### config.mk
export PLATFORM = asap7
export DESIGN_NAME = ifu
export DESIGN_NICKNAME = d
export VERILOG_FILES = /design/src/rtl/mips_pkg.sv /design/src/rtl/npc.sv /design/src/rtl/ifu.sv
export SDC_FILE = /design/constraint.sdc
export NUM_CORES = 1
export LEC_CHECK = 0
export ABC_AREA = 0
export BUFFER_PORTS_ARGS = -buffer_cell BUFx2_ASAP7_75t_R
export CAP_MARGIN = 10
export CELL_PAD_IN_SITES_DETAIL_PLACEMENT = 2
export CELL_PAD_IN_SITES_GLOBAL_PLACEMENT = 2
export CORE_MARGIN = 2.5
export CORE_UTILIZATION = 34
export CORNER = TC
export CTS_CLUSTER_DIAMETER = 25
export DETAILED_ROUTE_END_ITERATION = 12
export PLACE_DENSITY_LB_ADDON = 0.1
export SLEW_MARGIN = 20
export SYNTH_ARGS = -nofsm -noshare
export SYNTH_HDL_FRONTEND = slang
export SYNTH_SLANG_ARGS = --single-unit
export TNS_END_PERCENT = 100
### constraint.sdc
# times in ps, capacitances in fF
create_clock -name clk -period 600 [get_ports clk]
set_clock_uncertainty 10 [all_clocks]
set_input_delay 120 -clock clk [delete_from_list [all_inputs] [get_ports clk]]
set_output_delay 120 -clock clk [all_outputs]
set_load 3 [all_outputs]
### src/rtl/mips_pkg.sv
// +----------------------------------------------------------------------------+
// | mips_pkg : shared encodings for the instruction fetch unit                 |
// | Rev 1.0  : initial release                                                 |
// +----------------------------------------------------------------------------+
`default_nettype none

package mips_pkg;

  localparam logic [1:0]  NPC_SEQ    = 2'd0;
  localparam logic [1:0]  NPC_BRANCH = 2'd1;
  localparam logic [1:0]  NPC_JUMP   = 2'd2;

  localparam logic [31:0] RESET_PC_DEFAULT = 32'h0000_3000;

  typedef enum logic [1:0] {
    ST_IDLE  = 2'd0,
    ST_FETCH = 2'd1,
    ST_HOLD  = 2'd2,
    ST_ERR   = 2'd3
  } ifu_state_e;

endpackage

`default_nettype wire

### src/rtl/npc.sv
// +----------------------------------------------------------------------------+
// | npc : combinational next-PC calculation (sequential / branch / jump)       |
// | Rev 1.0  : initial release                                                 |
// +----------------------------------------------------------------------------+
`default_nettype none

module npc
  import mips_pkg::*;
(
  input  logic [31:0] pc_i,
  input  logic [1:0]  npc_sel_i,
  input  logic [31:0] imm32_i,
  input  logic [25:0] target26_i,
  output logic [31:0] npc_o
);

  logic [31:0] pc_plus4;
  logic [31:0] raw_npc;

  assign pc_plus4 = pc_i + 32'd4;

  always_comb begin
    raw_npc = pc_plus4;
    case (npc_sel_i)
      NPC_BRANCH: raw_npc = pc_plus4 + (imm32_i << 2);
      NPC_JUMP:   raw_npc = {pc_plus4[31:28], target26_i, 2'b00};
      default:    raw_npc = pc_plus4;
    endcase
  end

  // Fetch addresses are always word aligned.
  assign npc_o = {raw_npc[31:2], 2'b00};

endmodule

`default_nettype wire

### src/rtl/ifu.sv
// +----------------------------------------------------------------------------+
// | ifu : instruction fetch unit with bounded memory wait and sticky timeout   |
// | Rev 1.0  : initial release                                                 |
// +----------------------------------------------------------------------------+
`default_nettype none

module ifu
  import mips_pkg::*;
#(
  parameter logic [31:0] RESET_PC = RESET_PC_DEFAULT,
  parameter int unsigned WAIT_MAX = 16
) (
  input  logic        clk,
  input  logic        rst_n,
  input  logic [1:0]  npc_sel,
  input  logic [31:0] imm32,
  input  logic [25:0] target26,
  input  logic        advance,
  output logic        imem_req,
  output logic [31:0] imem_addr,
  input  logic        imem_ack,
  input  logic [31:0] imem_rdata,
  output logic [31:0] instr,
  output logic        instr_valid,
  output logic [15:0] imm16,
  output logic [31:0] pc,
  output logic        fetch_err
);

  localparam int unsigned WAIT_W = $clog2(WAIT_MAX + 1);
  localparam logic [WAIT_W-1:0] WAIT_LAST = WAIT_W'(WAIT_MAX - 1);

  ifu_state_e        state_q;
  logic [31:0]       pc_q;
  logic [31:0]       instr_q;
  logic              valid_q;
  logic              req_q;
  logic              err_q;
  logic [WAIT_W-1:0] wait_q;
  logic [31:0]       npc_d;

  npc u_npc (
    .pc_i       (pc_q),
    .npc_sel_i  (npc_sel),
    .imm32_i    (imm32),
    .target26_i (target26),
    .npc_o      (npc_d)
  );

  always_ff @(posedge clk or negedge rst_n) begin
    if (!rst_n) begin
      state_q <= ST_IDLE;
      pc_q    <= RESET_PC;
      instr_q <= 32'd0;
      valid_q <= 1'b0;
      req_q   <= 1'b0;
      err_q   <= 1'b0;
      wait_q  <= '0;
    end else begin
      case (state_q)
        ST_IDLE: begin
          state_q <= ST_FETCH;
          req_q   <= 1'b1;
          wait_q  <= '0;
        end
        ST_FETCH: begin
          // An ack on the last permitted wait cycle takes priority over the timeout.
          if (imem_ack) begin
            instr_q <= imem_rdata;
            valid_q <= 1'b1;
            req_q   <= 1'b0;
            state_q <= ST_HOLD;
          end else if (wait_q == WAIT_LAST) begin
            wait_q  <= wait_q + 1'b1;
            req_q   <= 1'b0;
            err_q   <= 1'b1;
            state_q <= ST_ERR;
          end else begin
            wait_q  <= wait_q + 1'b1;
          end
        end
        ST_HOLD: begin
          if (advance) begin
            pc_q    <= npc_d;
            valid_q <= 1'b0;
            req_q   <= 1'b1;
            wait_q  <= '0;
            state_q <= ST_FETCH;
          end
        end
        default: begin
          req_q   <= 1'b0;
          valid_q <= 1'b0;
          err_q   <= 1'b1;
        end
      endcase
    end
  end

  assign imem_req    = req_q;
  assign imem_addr   = pc_q;
  assign pc          = pc_q;
  assign instr       = instr_q;
  assign instr_valid = valid_q;
  assign imm16       = instr_q[15:0];
  assign fetch_err   = err_q;

endmodule

`default_nettype wire

==> reports/qor.json, run 1 <==
{
  "status": "finished clean",
  "ys_ff_latch": 72,
  "worst_vdd_ir_mv": 0.853,
  "fp.dieH_um": 22.9,
  "cts.repair_timing.setup_buffer_count": 0,
  "drcViolationCount": 0,
  "synth-seq-area-share_pct": 25.1,
  "clk_sinks": 72,
  "detail_route.iter0.violations": 197,
  "busiest_layer": "M2",
  "syn-mean-instance-area_um2": 0.120,
  "core-area_um2": 313,
  "synth.lib_cells_used.distinct": 50,
  "grt_pass1_vias": 8585,
  "n_antenna_cell": 0,
  "cts_root_cell": "BUFx4_ASAP7_75t_R",
  "nature_of_the_critical_path_endpoint": "flip-flop",
  "static-leakage-power_nw": 112,
  "period_minus_slack_ps": 566,
  "grt_util_m3_pct": 14.7,
  "drv_cap": 0,
  "place_congestion": 0.558,
  "p_total_uw": 284,
  "floorplan.die.width_um": 22.9,
  "fin_tns_setup_ps": 0,
  "place.port_buffers": 204,
  "start_util_pct": 34.8,
  "cts_max_level": 3,
  "crit_path_max_fanout": 30,
  "power_density_nw_per_um2": 2230,
  "grt.m4_usage_pct": 4.01,
  "criticalPathCategory": "reg -> reg",
  "number_of_nets_in_the_finished_design": 1218,
  "route.vias.total": 8941,
  "wire_length_of_the_first_global_routing_pass_um": 5150,
  "synthFlopType": "DFFASRHQNx1_ASAP7_75t_R",
  "netlist_area_um2": 109,
  "place.detailed.hpwl_um": 2800,
  "hold_path_class": "in -> async",
  "tritoncts.num_buffers": 9,
  "worst_skew_pair.late_latency_ps": 67,
  "gr-total-overflow": 0,
  "unrepaired_setup_endpoints_after_global_routing": "no",
  "design.die.area_um2": 524,
  "totalWireLength_um": 3460,
  "critical_path.startpoint_type": "flip-flop",
  "yosysWarningCount": 1,
  "cts_hold_buf": 0,
  "ys_async_sr_fraction_pct": 100,
  "avgRoutedWirePerCell_um": 2.75,
  "post_cts_resize_count": 0,
  "grt_start_max_net_pins": 67,
  "report.final.setup_viol": 0,
  "drv_slew": 0,
  "gr-usage-m2_pct": 16.8,
  "slew_headroom_pct": 29.0,
  "finish.utilization_pct": 40.6,
  "required_arrival_time_at_the_worst_endpoint_ps": 638,
  "cts-root-to-sink-buffers": 2,
  "drive_gt1_share_pct": 43.0,
  "fin_hold_ws_ps": 52.8,
  "avgViaCountPerCell": 7.12,
  "ioPinCount": 211,
  "max_clock_freq_ghz": 1.77,
  "track_usage_pct": 7.76,
  "num_rows": 65,
  "clk_pin_slew_worst_paths_ps": 27,
  "stdcell_count": 1256,
  "dp.cells": 1240,
  "tritoncts": "done",
  "critical_path_arrival_ps": 603,
  "final_hold_viol_count": 0,
  "dr.pass1.iters": 4,
  "finalCritPeriodShare_pct": 94.3,
  "drtAntennaViolNets": 0,
  "worst_slew_pin_slew_ps": 227,
  "area_growth_syn_to_layout_pct": 16.9,
  "syn-instance-count": 905
}
critical path, stage by stage (launching register included):
cell,delay [ps]
DFFASRHQNx1_ASAP7_75t_R,83
OR5x1_ASAP7_75t_R,52
BUFx6f_ASAP7_75t_R,28
OR4x1_ASAP7_75t_R,69
OA21x2_ASAP7_75t_R,38
OR2x2_ASAP7_75t_R,25
MAJx2_ASAP7_75t_R,29
MAJx2_ASAP7_75t_R,29
OAI21x1_ASAP7_75t_R,12
AO21x2_ASAP7_75t_R,31
AO221x2_ASAP7_75t_R,40
AO21x1_ASAP7_75t_R,20
AND4x1_ASAP7_75t_R,31
AND4x2_ASAP7_75t_R,32
per-layer routing:
layer  vias to the layer above  wire [um]
M6                           0          0
M5                           4        151
M1                        3436          -
M4                          99        372
M2                        4997       1380
M7                           -          0
M3                         405       1550
synthesized netlist by cell type, types with 6 or more instances:
master | count | area [um^2]
OA21x2_ASAP7_75t_R | 46 | 4.69
MAJx2_ASAP7_75t_R | 16 | 2.10
AND2x2_ASAP7_75t_R | 39 | 3.41
DFFASRHQNx1_ASAP7_75t_R | 72 | 27.3
OR2x2_ASAP7_75t_R | 23 | 2.01
NAND2x1_ASAP7_75t_R | 38 | 3.32
AO21x1_ASAP7_75t_R | 106 | 9.27
AOI211x1_ASAP7_75t_R | 7 | 1.22
AO221x1_ASAP7_75t_R | 24 | 3.50
AOI21x1_ASAP7_75t_R | 7 | 0.816
OA22x2_ASAP7_75t_R | 6 | 0.875
BUFx2_ASAP7_75t_R | 85 | 6.20
INVx1_ASAP7_75t_R | 113 | 4.94
XOR2x2_ASAP7_75t_R | 12 | 1.92
OR3x1_ASAP7_75t_R | 28 | 2.45
NOR2x1_ASAP7_75t_R | 65 | 5.69
AND3x1_ASAP7_75t_R | 19 | 1.66
XNOR2x2_ASAP7_75t_R | 57 | 9.14
AND4x1_ASAP7_75t_R | 8 | 0.816
OAI21x1_ASAP7_75t_R | 17 | 1.98
OR5x1_ASAP7_75t_R | 12 | 1.40
BUFx3_ASAP7_75t_R | 7 | 0.612
OA211x2_ASAP7_75t_R | 24 | 2.80
OR4x1_ASAP7_75t_R | 20 | 2.04
registers in the layout, indices dropped and copies added, names as in the netlist:
signal / flops
imem_addr: 30
instr: 32
state_q: 2
wait_q: 5
instr_valid: 1
imem_req: 1
fetch_err: 1
worst paths after layout:
path	slack (ps)	end	from	cells past startpoint
worst max-delay path	34	imem_addr[29]	imem_addr[2]	13
worst min-delay path	53	imem_addr[20]	rst_n	1
worst max register to register	34	imem_addr[29]	imem_addr[2]	13
worst min register to register	57	fetch_err	fetch_err	2
max in group asynchronous	413	instr[13]	rst_n	2
min in group clk	54	state_q[1]	advance	2
stage by stage:
stage / worst slack (ps) / cell area, um^2
after floorplan: 66.7 / 112
final: 34.3 / 127
after detailed placement: 30.2 / 125
after global placement: 30.6 / 125
after global routing: 20.2 / 127
after CTS: 46.9 / 127
cell families (layout without fill, tap and decap cells):
logic type	Yosys count	count (layout)	share of synthesized area [%]
AO/OA/AOI/OAI	268	268	27.8
AND/OR/NAND/NOR	266	266	23.0
buffers and inverters	209	356	11.3
flip-flops	72	72	25.1
XOR/XNOR	71	71	10.5
adder cells (fa/ha/maj)	17	17	2.12
other	2	76	0.0805
report_power, final:
group	total, mW	switching, mW	internal [mW]	leakage [nW]
clock network	0.100	0.0600	0.0404	2.04
logic	0.0802	0.0424	0.0377	97.3
registers	0.103	0.000824	0.102	12.8
total	0.284	0.103	0.181	112
layout make-up:
type                       instances  area (um^2)
fill                            2086          186
clock buffer                      11         1.20
multi-input combinational        622         69.0
sequential                        72         27.3
inverter                         113         4.94
tie                               76         3.32
timing repair buffer             227         17.0
clock inverter                     5        0.481
tap                              130         3.79
cell usage in the layout, fill, tap and decap left out, types with 4 or more instances in the layout:
cell	netlist	final
BUFx2_ASAP7_75t_R	85	205
AND2x2_ASAP7_75t_R	39	39
INVx1_ASAP7_75t_R	113	113
TIELOx1_ASAP7_75t_R	1	4
AND5x1_ASAP7_75t_R	4	4
OR4x1_ASAP7_75t_R	20	20
NOR2x1_ASAP7_75t_R	65	65
MAJx2_ASAP7_75t_R	16	16
OAI21x1_ASAP7_75t_R	17	17
OR3x1_ASAP7_75t_R	28	28
AOI22x1_ASAP7_75t_R	5	5
OA211x2_ASAP7_75t_R	24	24
NAND3x1_ASAP7_75t_R	4	4
OA21x2_ASAP7_75t_R	46	46
NAND2x1_ASAP7_75t_R	38	38
BUFx3_ASAP7_75t_R	7	21
AO32x1_ASAP7_75t_R	5	5
OR2x2_ASAP7_75t_R	23	23
OA31x2_ASAP7_75t_R	4	4
BUFx4_ASAP7_75t_R	0	9
OR5x1_ASAP7_75t_R	12	12
AO21x1_ASAP7_75t_R	106	106
AND3x1_ASAP7_75t_R	19	19
AND4x1_ASAP7_75t_R	8	8
TIEHIx1_ASAP7_75t_R	1	72
DFFASRHQNx1_ASAP7_75t_R	72	72
XOR2x2_ASAP7_75t_R	12	12
OA22x2_ASAP7_75t_R	6	6
AO221x1_ASAP7_75t_R	24	24
AOI211x1_ASAP7_75t_R	7	7
XNOR2x2_ASAP7_75t_R	57	57
AOI21x1_ASAP7_75t_R	7	7
Power figures use the tool's default switching activity.
==> inputs of run 2 (changes only) <==
--- a/config.mk
+++ b/config.mk
@@ -5,7 +5,7 @@
 export SDC_FILE = /design/constraint.sdc
 export NUM_CORES = 1
 export LEC_CHECK = 0
-export ABC_AREA = 0
+export ABC_AREA = 1
 export BUFFER_PORTS_ARGS = -buffer_cell BUFx2_ASAP7_75t_R
 export CAP_MARGIN = 10
 export CELL_PAD_IN_SITES_DETAIL_PLACEMENT = 2
==> reports/qor.json, run 2 <==
{
  "status": {"value": "finished clean", "change": "unchanged"},
  "yosys.cell_count.top_type": {"value": "INVx1_ASAP7_75t_R", "change": "unchanged"},
  "grt_start_max_net_pins": {"value": 43, "change": "was 67"},
  "synthFlopType": {"value": "DFFASRHQNx1_ASAP7_75t_R", "change": "unchanged"},
  "drtAntennaViolNets": {"value": 0, "change": "unchanged"},
  "avgViaCountPerCell": {"value": 6.84, "change": "was 7.12"},
  "max_clock_freq": {"value": 1.90, "unit": "GHz", "change": "was 1.77 GHz"},
  "ys_async_sr_fraction": {"value": 100, "unit": "%", "change": "unchanged"},
  "gr-total-overflow": {"value": 0, "change": "unchanged"},
  "cts_hold_buf": {"value": 0, "change": "unchanged"},
  "path_buf_inv": {"value": 1, "change": "unchanged"},
  "static-leakage-power": {"value": 113, "unit": "nW", "change": "was 112 nW"},
  "track_usage": {"value": 8.18, "unit": "%", "change": "was 7.76%"},
  "synth.lib_cells_used.distinct": {"value": 39, "change": "was 50"},
  "required_arrival_time_at_the_worst_endpoint": {"value": 644, "unit": "ps", "change": "was 638 ps"},
  "tritoncts": {"value": "done", "change": "unchanged"},
  "cell_repeated_most_along_the_worst_path": {"value": "NAND2x2_ASAP7_75t_R", "change": "was MAJx2_ASAP7_75t_R"},
  "mostFrequentLayoutCell": {"value": "BUFx2_ASAP7_75t_R", "change": "unchanged"},
  "wire_length_of_the_first_global_routing_pass": {"value": 5590, "unit": "um", "change": "was 5150 um"},
  "critical_path_arrival": {"value": 571, "unit": "ps", "change": "was 603 ps"},
  "largest_reg_flops": {"value": 32, "change": "unchanged"},
  "start_util": {"value": 35.0, "unit": "%", "change": "was 34.8%"},
  "syn-instance-count": {"value": 1024, "change": "was 905"},
  "number_of_nets_in_the_finished_design": {"value": 1345, "change": "was 1,218"},
  "cts_root_cell": {"value": "BUFx4_ASAP7_75t_R", "change": "unchanged"},
  "totalWireLength": {"value": 3840, "unit": "um", "change": "was 3460 um"},
  "finalCritPeriodShare": {"value": 87.9, "unit": "%", "change": "was 94.3%"},
  "unrepaired_setup_endpoints_after_global_routing": {"value": "no", "change": "unchanged"},
  "cts_max_level": {"value": 3, "change": "unchanged"},
  "timing.critical_path.slowest_cell_delay": {"value": 89, "unit": "ps", "change": "was 83 ps"},
  "drv_cap": {"value": 0, "change": "unchanged"},
  "hold_path_class": {"value": "reg -> reg", "change": "was in -> async"},
  "core-area": {"value": 334, "unit": "um^2", "change": "was 313 um^2"},
  "drcViolationCount": {"value": 0, "change": "unchanged"},
  "crit_path_cell_trace": {"value": "NOR2x2 -> NAND2x2 -> NOR2x2 -> NAND2x2 -> NOR2x2 -> NAND2x2 -> INVx2 -> OAI21x1 -> NAND2x2 -> NOR2x2 -> NAND2x1 -> NOR2x1 -> NAND2x1 -> NAND3x1 -> AND2x2 -> OAI21x1 -> NAND2x2", "change": "was OR5x1 -> BUFx6f -> OR4x1 -> OA21x2 -> OR2x2 -> MAJx2 -> MAJx2 -> OAI21x1 -> AO21x2 -> AO221x2 -> AO21x1 -> AND4x1 -> AND4x2"},
  "path_delay_family": {"value": "simple AND/OR/NAND/NOR gates", "change": "unchanged"},
  "floorplan.die.width": {"value": 23.5, "unit": "um", "change": "was 22.9 um"},
  "register_area": {"value": 27.3, "unit": "um^2", "change": "unchanged"},
  "nature_of_the_critical_path_endpoint": {"value": "flip-flop", "change": "unchanged"},
  "cts-root-to-sink-buffers": {"value": 2, "change": "unchanged"},
  "syn-mean-instance-area": {"value": 0.114, "unit": "um^2", "change": "was 0.120 um^2"},
  "drv_slew": {"value": 0, "change": "unchanged"},
  "dr.pass1.iters": {"value": 3, "change": "was 4"},
  "yosys-top-cells-area": {"value": "DFFASRHQNx1_ASAP7_75t_R, NOR2x1_ASAP7_75t_R, OAI21x1_ASAP7_75t_R", "change": "was DFFASRHQNx1_ASAP7_75t_R, AO21x1_ASAP7_75t_R, XNOR2x2_ASAP7_75t_R"},
  "final_cell_area": {"value": 137, "unit": "um^2", "change": "was 127 um^2"},
  "place.detailed.hpwl": {"value": 3260, "unit": "um", "change": "was 2800 um"},
  "route.vias.total": {"value": 9485, "change": "was 8,941"},
  "detail_route.iter0.violations": {"value": 126, "change": "was 197"},
  "synth_top_area_share": {"value": 23.3, "unit": "%", "change": "was 25.1%"},
  "fin_tns_setup": {"value": 0, "unit": "ps", "change": "unchanged"},
  "clk_sinks": {"value": 72, "change": "unchanged"},
  "yosysTopAreaCell": {"value": "DFFASRHQNx1_ASAP7_75t_R", "change": "unchanged"},
  "final_hold_viol_count": {"value": 0, "change": "unchanged"},
  "area_growth_syn_to_layout": {"value": 17.0, "unit": "%", "change": "was 16.9%"},
  "slew_headroom": {"value": 46.1, "unit": "%", "change": "was 29.0%"},
  "fp.dieH": {"value": 23.5, "unit": "um", "change": "was 22.9 um"},
  "period_minus_slack": {"value": 527, "unit": "ps", "change": "was 566 ps"},
  "ioPinCount": {"value": 211, "change": "unchanged"},
  "design.die.area": {"value": 554, "unit": "um^2", "change": "was 524 um^2"},
  "post_cts_resize_count": {"value": 0, "change": "unchanged"},
  "worst_slew_pin_slew": {"value": 172, "unit": "ps", "change": "was 227 ps"},
  "tritoncts.num_buffers": {"value": 9, "change": "unchanged"},
  "place.port_buffers": {"value": 204, "change": "unchanged"},
  "drive_gt1_share": {"value": 29.5, "unit": "%", "change": "was 43.0%"},
  "critical_path.startpoint_type": {"value": "flip-flop", "change": "unchanged"},
  "netlist_area": {"value": 117, "unit": "um^2", "change": "was 109 um^2"},
  "worst_skew_pair.late_latency": {"value": 69, "unit": "ps", "change": "was 67 ps"},
  "avgRoutedWirePerCell": {"value": 2.77, "unit": "um", "change": "was 2.75 um"},
  "cts.repair_timing.setup_buffer_count": {"value": 0, "change": "unchanged"},
  "fillerInstances": {"value": 2279, "change": "was 2,086"},
  "commonest_non_fill_non_tap_cells_in_the_layout": {"value": "BUFx2_ASAP7_75t_R, INVx1_ASAP7_75t_R, NOR2x1_ASAP7_75t_R, NAND2x1_ASAP7_75t_R, OAI21x1_ASAP7_75t_R", "change": "was BUFx2_ASAP7_75t_R, INVx1_ASAP7_75t_R, AO21x1_ASAP7_75t_R, DFFASRHQNx1_ASAP7_75t_R, TIEHIx1_ASAP7_75t_R"},
  "grt_pass1_vias": {"value": 9306, "change": "was 8,585"},
  "worst_vdd_ir": {"value": 0.816, "unit": "mV", "change": "was 0.853 mV"},
  "report.final.setup_viol": {"value": 0, "change": "unchanged"},
  "worst-r2r-setup-slack": {"value": 73, "unit": "ps", "change": "was 34 ps"},
  "ys_ff_latch": {"value": 72, "change": "unchanged"},
  "n_antenna_cell": {"value": 0, "change": "unchanged"},
  "place_congestion": {"value": 0.550, "change": "was 0.558"},
  "synth.top_cells.by_count": {"value": "INVx1_ASAP7_75t_R, NOR2x1_ASAP7_75t_R, NAND2x1_ASAP7_75t_R", "change": "was INVx1_ASAP7_75t_R, AO21x1_ASAP7_75t_R, BUFx2_ASAP7_75t_R"},
  "area_occupied_by_multi_input_gates": {"value": 76.1, "unit": "um^2", "change": "was 69.0 um^2"},
  "yosysWarningCount": {"value": 1, "change": "unchanged"},
  "num_rows": {"value": 67, "change": "was 65"},
  "crit_slowest_cell": {"value": "DFFASRHQNx1_ASAP7_75t_R", "change": "unchanged"},
  "criticalPathCategory": {"value": "reg -> reg", "change": "unchanged"},
  "synth-seq-area-share": {"value": 23.3, "unit": "%", "change": "was 25.1%"},
  "power_density": {"value": 1940, "unit": "nW/um^2", "change": "was 2230 nW/um^2"},
  "crit_path_max_fanout": {"value": 6, "change": "was 30"},
  "post_dp_cell_area": {"value": 134, "unit": "um^2", "change": "was 125 um^2"},
  "clk_pin_slew_worst_paths": {"value": 31, "unit": "ps", "change": "was 27 ps"}
}
-- run 2: kinds of logic after synthesis --
| kind of cell | synth area share [%] |
|---|---|
| DFF | 23.3 |
| buffers and inverters | 11.5 |
| xor gates and xnor gates | 4.54 |
| adders and majority gates | 0.511 |
| AOI/OAI and AO/OA | 27.4 |
| and+or+nand+nor | 32.7 |
| other | 0.0748 |
-- run 2: metrics by stage --
stage | hold slack (ps) | setup WS, ps | total power [mW] | util, % | cells
floorplan | 46.9 | 116 | 0.140 | - | 1098
global placement | 48.8 | 74.4 | 0.162 | 40.2 | 1369
detailed placement | 50.4 | 71.8 | 0.163 | 40.2 | 1371
CTS | 48.7 | 73.7 | 0.268 | 40.9 | 1387
global route | 51.2 | 45.1 | 0.277 | 40.9 | 1387
finish | 48.1 | 72.6 | 0.265 | 40.9 | 1387
-- run 2: path summary, 6_finish.rpt --
kind / startpoint / endpoint / cells after the start
worst max-delay path: imem_addr[2] / imem_addr[29] / 17
worst min-delay path: wait_q[1] / wait_q[1] / 1
worst max register to register: imem_addr[2] / imem_addr[29] / 17
worst min register to register: wait_q[1] / wait_q[1] / 1
max in group asynchronous: rst_n / instr[1] / 2
min in group asynchronous: rst_n / instr[20] / 1
-- run 2: per-layer routing --
metal	vias up	track usage, %	wire length, um
M7	-	0	0
M1	3613	-	-
M5	0	2.97	217
M4	143	3.81	356
M2	5317	15.9	1390
M6	0	0	0
M3	412	17.0	1880
-- run 2: cell type report --
class	instances	share of cell area, %
well taps	134	2.86
flip-flops and latches	72	20.0
clock inverters	7	1.06
tie cells	76	2.43
clock buffers	9	0.671
inverters	178	5.77
repair buffers	214	11.6
multi-input cells	697	55.6
-- run 2: worst register-to-register path, delay by kind of cell (launching register included) --
family,cells,stage delay [ps]
and+or+nand+nor,14,359
AOI/OAI and AO/OA,2,45
buffers and inverters,1,11
DFF,1,89
-- run 2: power by group --
part	switching, mW	internal [mW]	total, mW
logic	0.0472	0.0259	0.0732
clock network	0.0695	0.0363	0.106
registers	0	0.0859	0.0859
==> inputs of run 3 (changes only) <==
--- a/config.mk
+++ b/config.mk
@@ -11,8 +11,9 @@
 export CELL_PAD_IN_SITES_DETAIL_PLACEMENT = 2
 export CELL_PAD_IN_SITES_GLOBAL_PLACEMENT = 2
 export CORE_MARGIN = 2.5
-export CORE_UTILIZATION = 34
+export CORE_UTILIZATION = 35
 export CORNER = TC
+export CTS_BUF_LIST = BUFx8_ASAP7_75t_R
 export CTS_CLUSTER_DIAMETER = 25
 export DETAILED_ROUTE_END_ITERATION = 12
 export PLACE_DENSITY_LB_ADDON = 0.1
==> reports/qor.json, run 3 (synthesis results as in run 2) <==
{
  "status": {"value": "finished clean", "change": "unchanged"},
  "hold_depth": {"value": 1, "change": "unchanged"},
  "slew_headroom": {"value": 47.1, "unit": "%", "change": "was 46.1%"},
  "ioPinCount": {"value": 211, "change": "unchanged"},
  "crit_slowest_cell": {"value": "DFFASRHQNx1_ASAP7_75t_R", "change": "unchanged"},
  "path_delay_family": {"value": "simple AND/OR/NAND/NOR gates", "change": "unchanged"},
  "drive_gt1_share": {"value": 29.5, "unit": "%", "change": "unchanged"},
  "num_rows": {"value": 66, "change": "was 67"},
  "cts_root_cell": {"value": "BUFx8_ASAP7_75t_R", "change": "was BUFx4_ASAP7_75t_R"},
  "final_hold_viol_count": {"value": 0, "change": "unchanged"},
  "n_antenna_cell": {"value": 0, "change": "unchanged"},
  "drtAntennaViolNets": {"value": 0, "change": "unchanged"},
  "cts-root-to-sink-buffers": {"value": 2, "change": "unchanged"},
  "cell_repeated_most_along_the_worst_path": {"value": "NAND2x2_ASAP7_75t_R", "change": "unchanged"},
  "fillerInstances": {"value": 2285, "change": "was 2,279"},
  "critical_path_depth": {"value": 17, "change": "unchanged"},
  "dp.cells": {"value": 1367, "change": "was 1,371"},
  "unrepaired_setup_endpoints_after_global_routing": {"value": "no", "change": "unchanged"},
  "drcViolationCount": {"value": 0, "change": "unchanged"},
  "cts_max_level": {"value": 3, "change": "unchanged"},
  "place.port_buffers": {"value": 204, "change": "unchanged"},
  "power_density": {"value": 2110, "unit": "nW/um^2", "change": "was 1940 nW/um^2"},
  "critical_path_arrival": {"value": 562, "unit": "ps", "change": "was 571 ps"},
  "grt_pass1_vias": {"value": 9231, "change": "was 9,306"},
  "clk_sinks": {"value": 72, "change": "unchanged"},
  "design.die.area": {"value": 542, "unit": "um^2", "change": "was 554 um^2"},
  "route.vias.total": {"value": 9425, "change": "was 9,485"},
  "post_cts_resize_count": {"value": 0, "change": "unchanged"},
  "drv_cap": {"value": 0, "change": "unchanged"},
  "floorplan.die.width": {"value": 23.3, "unit": "um", "change": "was 23.5 um"},
  "nature_of_the_critical_path_endpoint": {"value": "flip-flop", "change": "unchanged"},
  "path_buf_inv": {"value": 1, "change": "unchanged"},
  "criticalPathCategory": {"value": "reg -> reg", "change": "unchanged"},
  "detail_route.iter0.violations": {"value": 146, "change": "was 126"},
  "tritoncts.num_buffers": {"value": 9, "change": "unchanged"},
  "cts.repair_timing.setup_buffer_count": {"value": 0, "change": "unchanged"},
  "fin_tns_setup": {"value": 0, "unit": "ps", "change": "unchanged"},
  "avgViaCountPerCell": {"value": 6.81, "change": "was 6.84"},
  "largest_reg_flops": {"value": 32, "change": "unchanged"},
  "totalWireLength": {"value": 3830, "unit": "um", "change": "was 3840 um"},
  "stdcell_count": {"value": 1385, "change": "was 1,387"},
  "worst_skew_pair.late_latency": {"value": 59, "unit": "ps", "change": "was 69 ps"},
  "critical_path.startpoint_type": {"value": "flip-flop", "change": "unchanged"},
  "period_minus_slack": {"value": 532, "unit": "ps", "change": "was 527 ps"},
  "place_congestion": {"value": 0.549, "change": "was 0.550"},
  "grt_start_max_net_pins": {"value": 46, "change": "was 43"},
  "number_of_nets_in_the_finished_design": {"value": 1345, "change": "unchanged"},
  "finalCritPeriodShare": {"value": 88.6, "unit": "%", "change": "was 87.9%"},
  "required_arrival_time_at_the_worst_endpoint": {"value": 631, "unit": "ps", "change": "was 644 ps"},
  "worst_vdd_ir": {"value": 1.10, "unit": "mV", "change": "was 0.816 mV"},
  "max_clock_freq": {"value": 1.88, "unit": "GHz", "change": "was 1.90 GHz"},
  "clk_pin_slew_worst_paths": {"value": 18, "unit": "ps", "change": "was 31 ps"},
  "timing.critical_path.slowest_cell_delay": {"value": 84, "unit": "ps", "change": "was 89 ps"},
  "rr_worst_depth": {"value": 17, "change": "unchanged"},
  "drv_slew": {"value": 0, "change": "unchanged"},
  "fp.dieH": {"value": 23.3, "unit": "um", "change": "was 23.5 um"},
  "crit_path_cell_trace": {"value": "NOR2x2 -> NAND2x2 -> NOR2x2 -> NAND2x2 -> NOR2x2 -> NAND2x2 -> INVx2 -> OAI21x1 -> NAND2x2 -> NOR2x2 -> NAND2x1 -> NOR2x1 -> NAND2x1 -> NAND3x1 -> AND2x2 -> OAI21x1 -> NAND2x2", "change": "unchanged"},
  "mostFrequentLayoutCell": {"value": "BUFx2_ASAP7_75t_R", "change": "unchanged"},
  "hold_path_class": {"value": "reg -> reg", "change": "unchanged"},
  "avgRoutedWirePerCell": {"value": 2.77, "unit": "um", "change": "about the same"},
  "dr.pass1.iters": {"value": 3, "change": "unchanged"},
  "tritoncts": {"value": "done", "change": "unchanged"},
  "place.detailed.hpwl": {"value": 3240, "unit": "um", "change": "was 3260 um"},
  "area_growth_syn_to_layout": {"value": 17.5, "unit": "%", "change": "was 17.0%"},
  "crit_path_max_fanout": {"value": 6, "change": "unchanged"},
  "gr-total-overflow": {"value": 0, "change": "unchanged"},
  "cts_hold_buf": {"value": 0, "change": "unchanged"},
  "commonest_non_fill_non_tap_cells_in_the_layout": {"value": "BUFx2_ASAP7_75t_R, INVx1_ASAP7_75t_R, NOR2x1_ASAP7_75t_R, NAND2x1_ASAP7_75t_R, OAI21x1_ASAP7_75t_R", "change": "unchanged"},
  "wire_length_of_the_first_global_routing_pass": {"value": 5580, "unit": "um", "change": "was 5590 um"},
  "report.final.setup_viol": {"value": 0, "change": "unchanged"},
  "start_util": {"value": 36.1, "unit": "%", "change": "was 35.0%"},
  "track_usage": {"value": 8.49, "unit": "%", "change": "was 8.18%"},
  "worst_slew_pin_slew": {"value": 169, "unit": "ps", "change": "was 172 ps"},
  "core-area": {"value": 324, "unit": "um^2", "change": "was 334 um^2"},
  "static-leakage-power": {"value": 114, "unit": "nW", "change": "was 113 nW"}
}
run 3: changes by cell type in the layout (fill, tap and decap cells not counted), sizes merged:
cell / previous run / this run
CKINVDC: 3 / 2
BUF: 223 / 224
run 3: worst paths after layout:
| path | startpoint | end | slack (ps) |
|---|---|---|---|
| max in group asynchronous | rst_n | instr[15] | 432 |
| min reg2reg | wait_q[1] | wait_q[1] | 50 |
| max reg2reg | imem_addr[2] | imem_addr[29] | 68 |
| min | wait_q[1] | wait_q[1] | 50 |
| min in group asynchronous | rst_n | imem_addr[6] | 58 |
| max | imem_addr[2] | imem_addr[29] | 68 |
run 3: cell type report:
cell class,instances,area (um^2),area share (%)
multi-input combinational,697,76.1,55.4
tap,132,3.85,2.80
timing repair buffer,214,16.2,11.8
clock inverter,6,1.04,0.753
clock buffer,10,1.75,1.27
inverter,178,7.89,5.74
tie,76,3.32,2.42
sequential,72,27.3,19.9
run 3: stage by stage:
stage	area, um^2	setup slack (ps)	power (mW)	utilization, %	hold WS (ps)
after global placement	134	74.1	0.162	41.3	48.8
after floorplan	120	116	0.140	-	46.9
after detailed placement	134	69.3	0.163	41.3	50.0
after global routing	137	48.9	0.301	42.4	51.8
final	137	68.5	0.290	42.4	50.1
after CTS	137	70.6	0.292	42.2	50.5
run 3: layer usage:
metal | vias up | wire length [um] | GRT usage, %
M2 | 5241 | 1420 | 17.1
M4 | 141 | 350 | 3.70
M7 | - | 0 | 0
M5 | 0 | 219 | 3.14
M3 | 427 | 1840 | 17.3
M6 | 0 | 0 | 0
M1 | 3616 | - | -
run 3: where the power goes:
group | switching (mW) | leakage (nW) | total [mW] | internal (mW)
registers | 0 | 11.2 | 0.0865 | 0.0865
clock network | 0.0664 | 3.14 | 0.129 | 0.0629
logic | 0.0476 | 99.9 | 0.0743 | 0.0267
total | 0.114 | 114 | 0.290 | 0.176
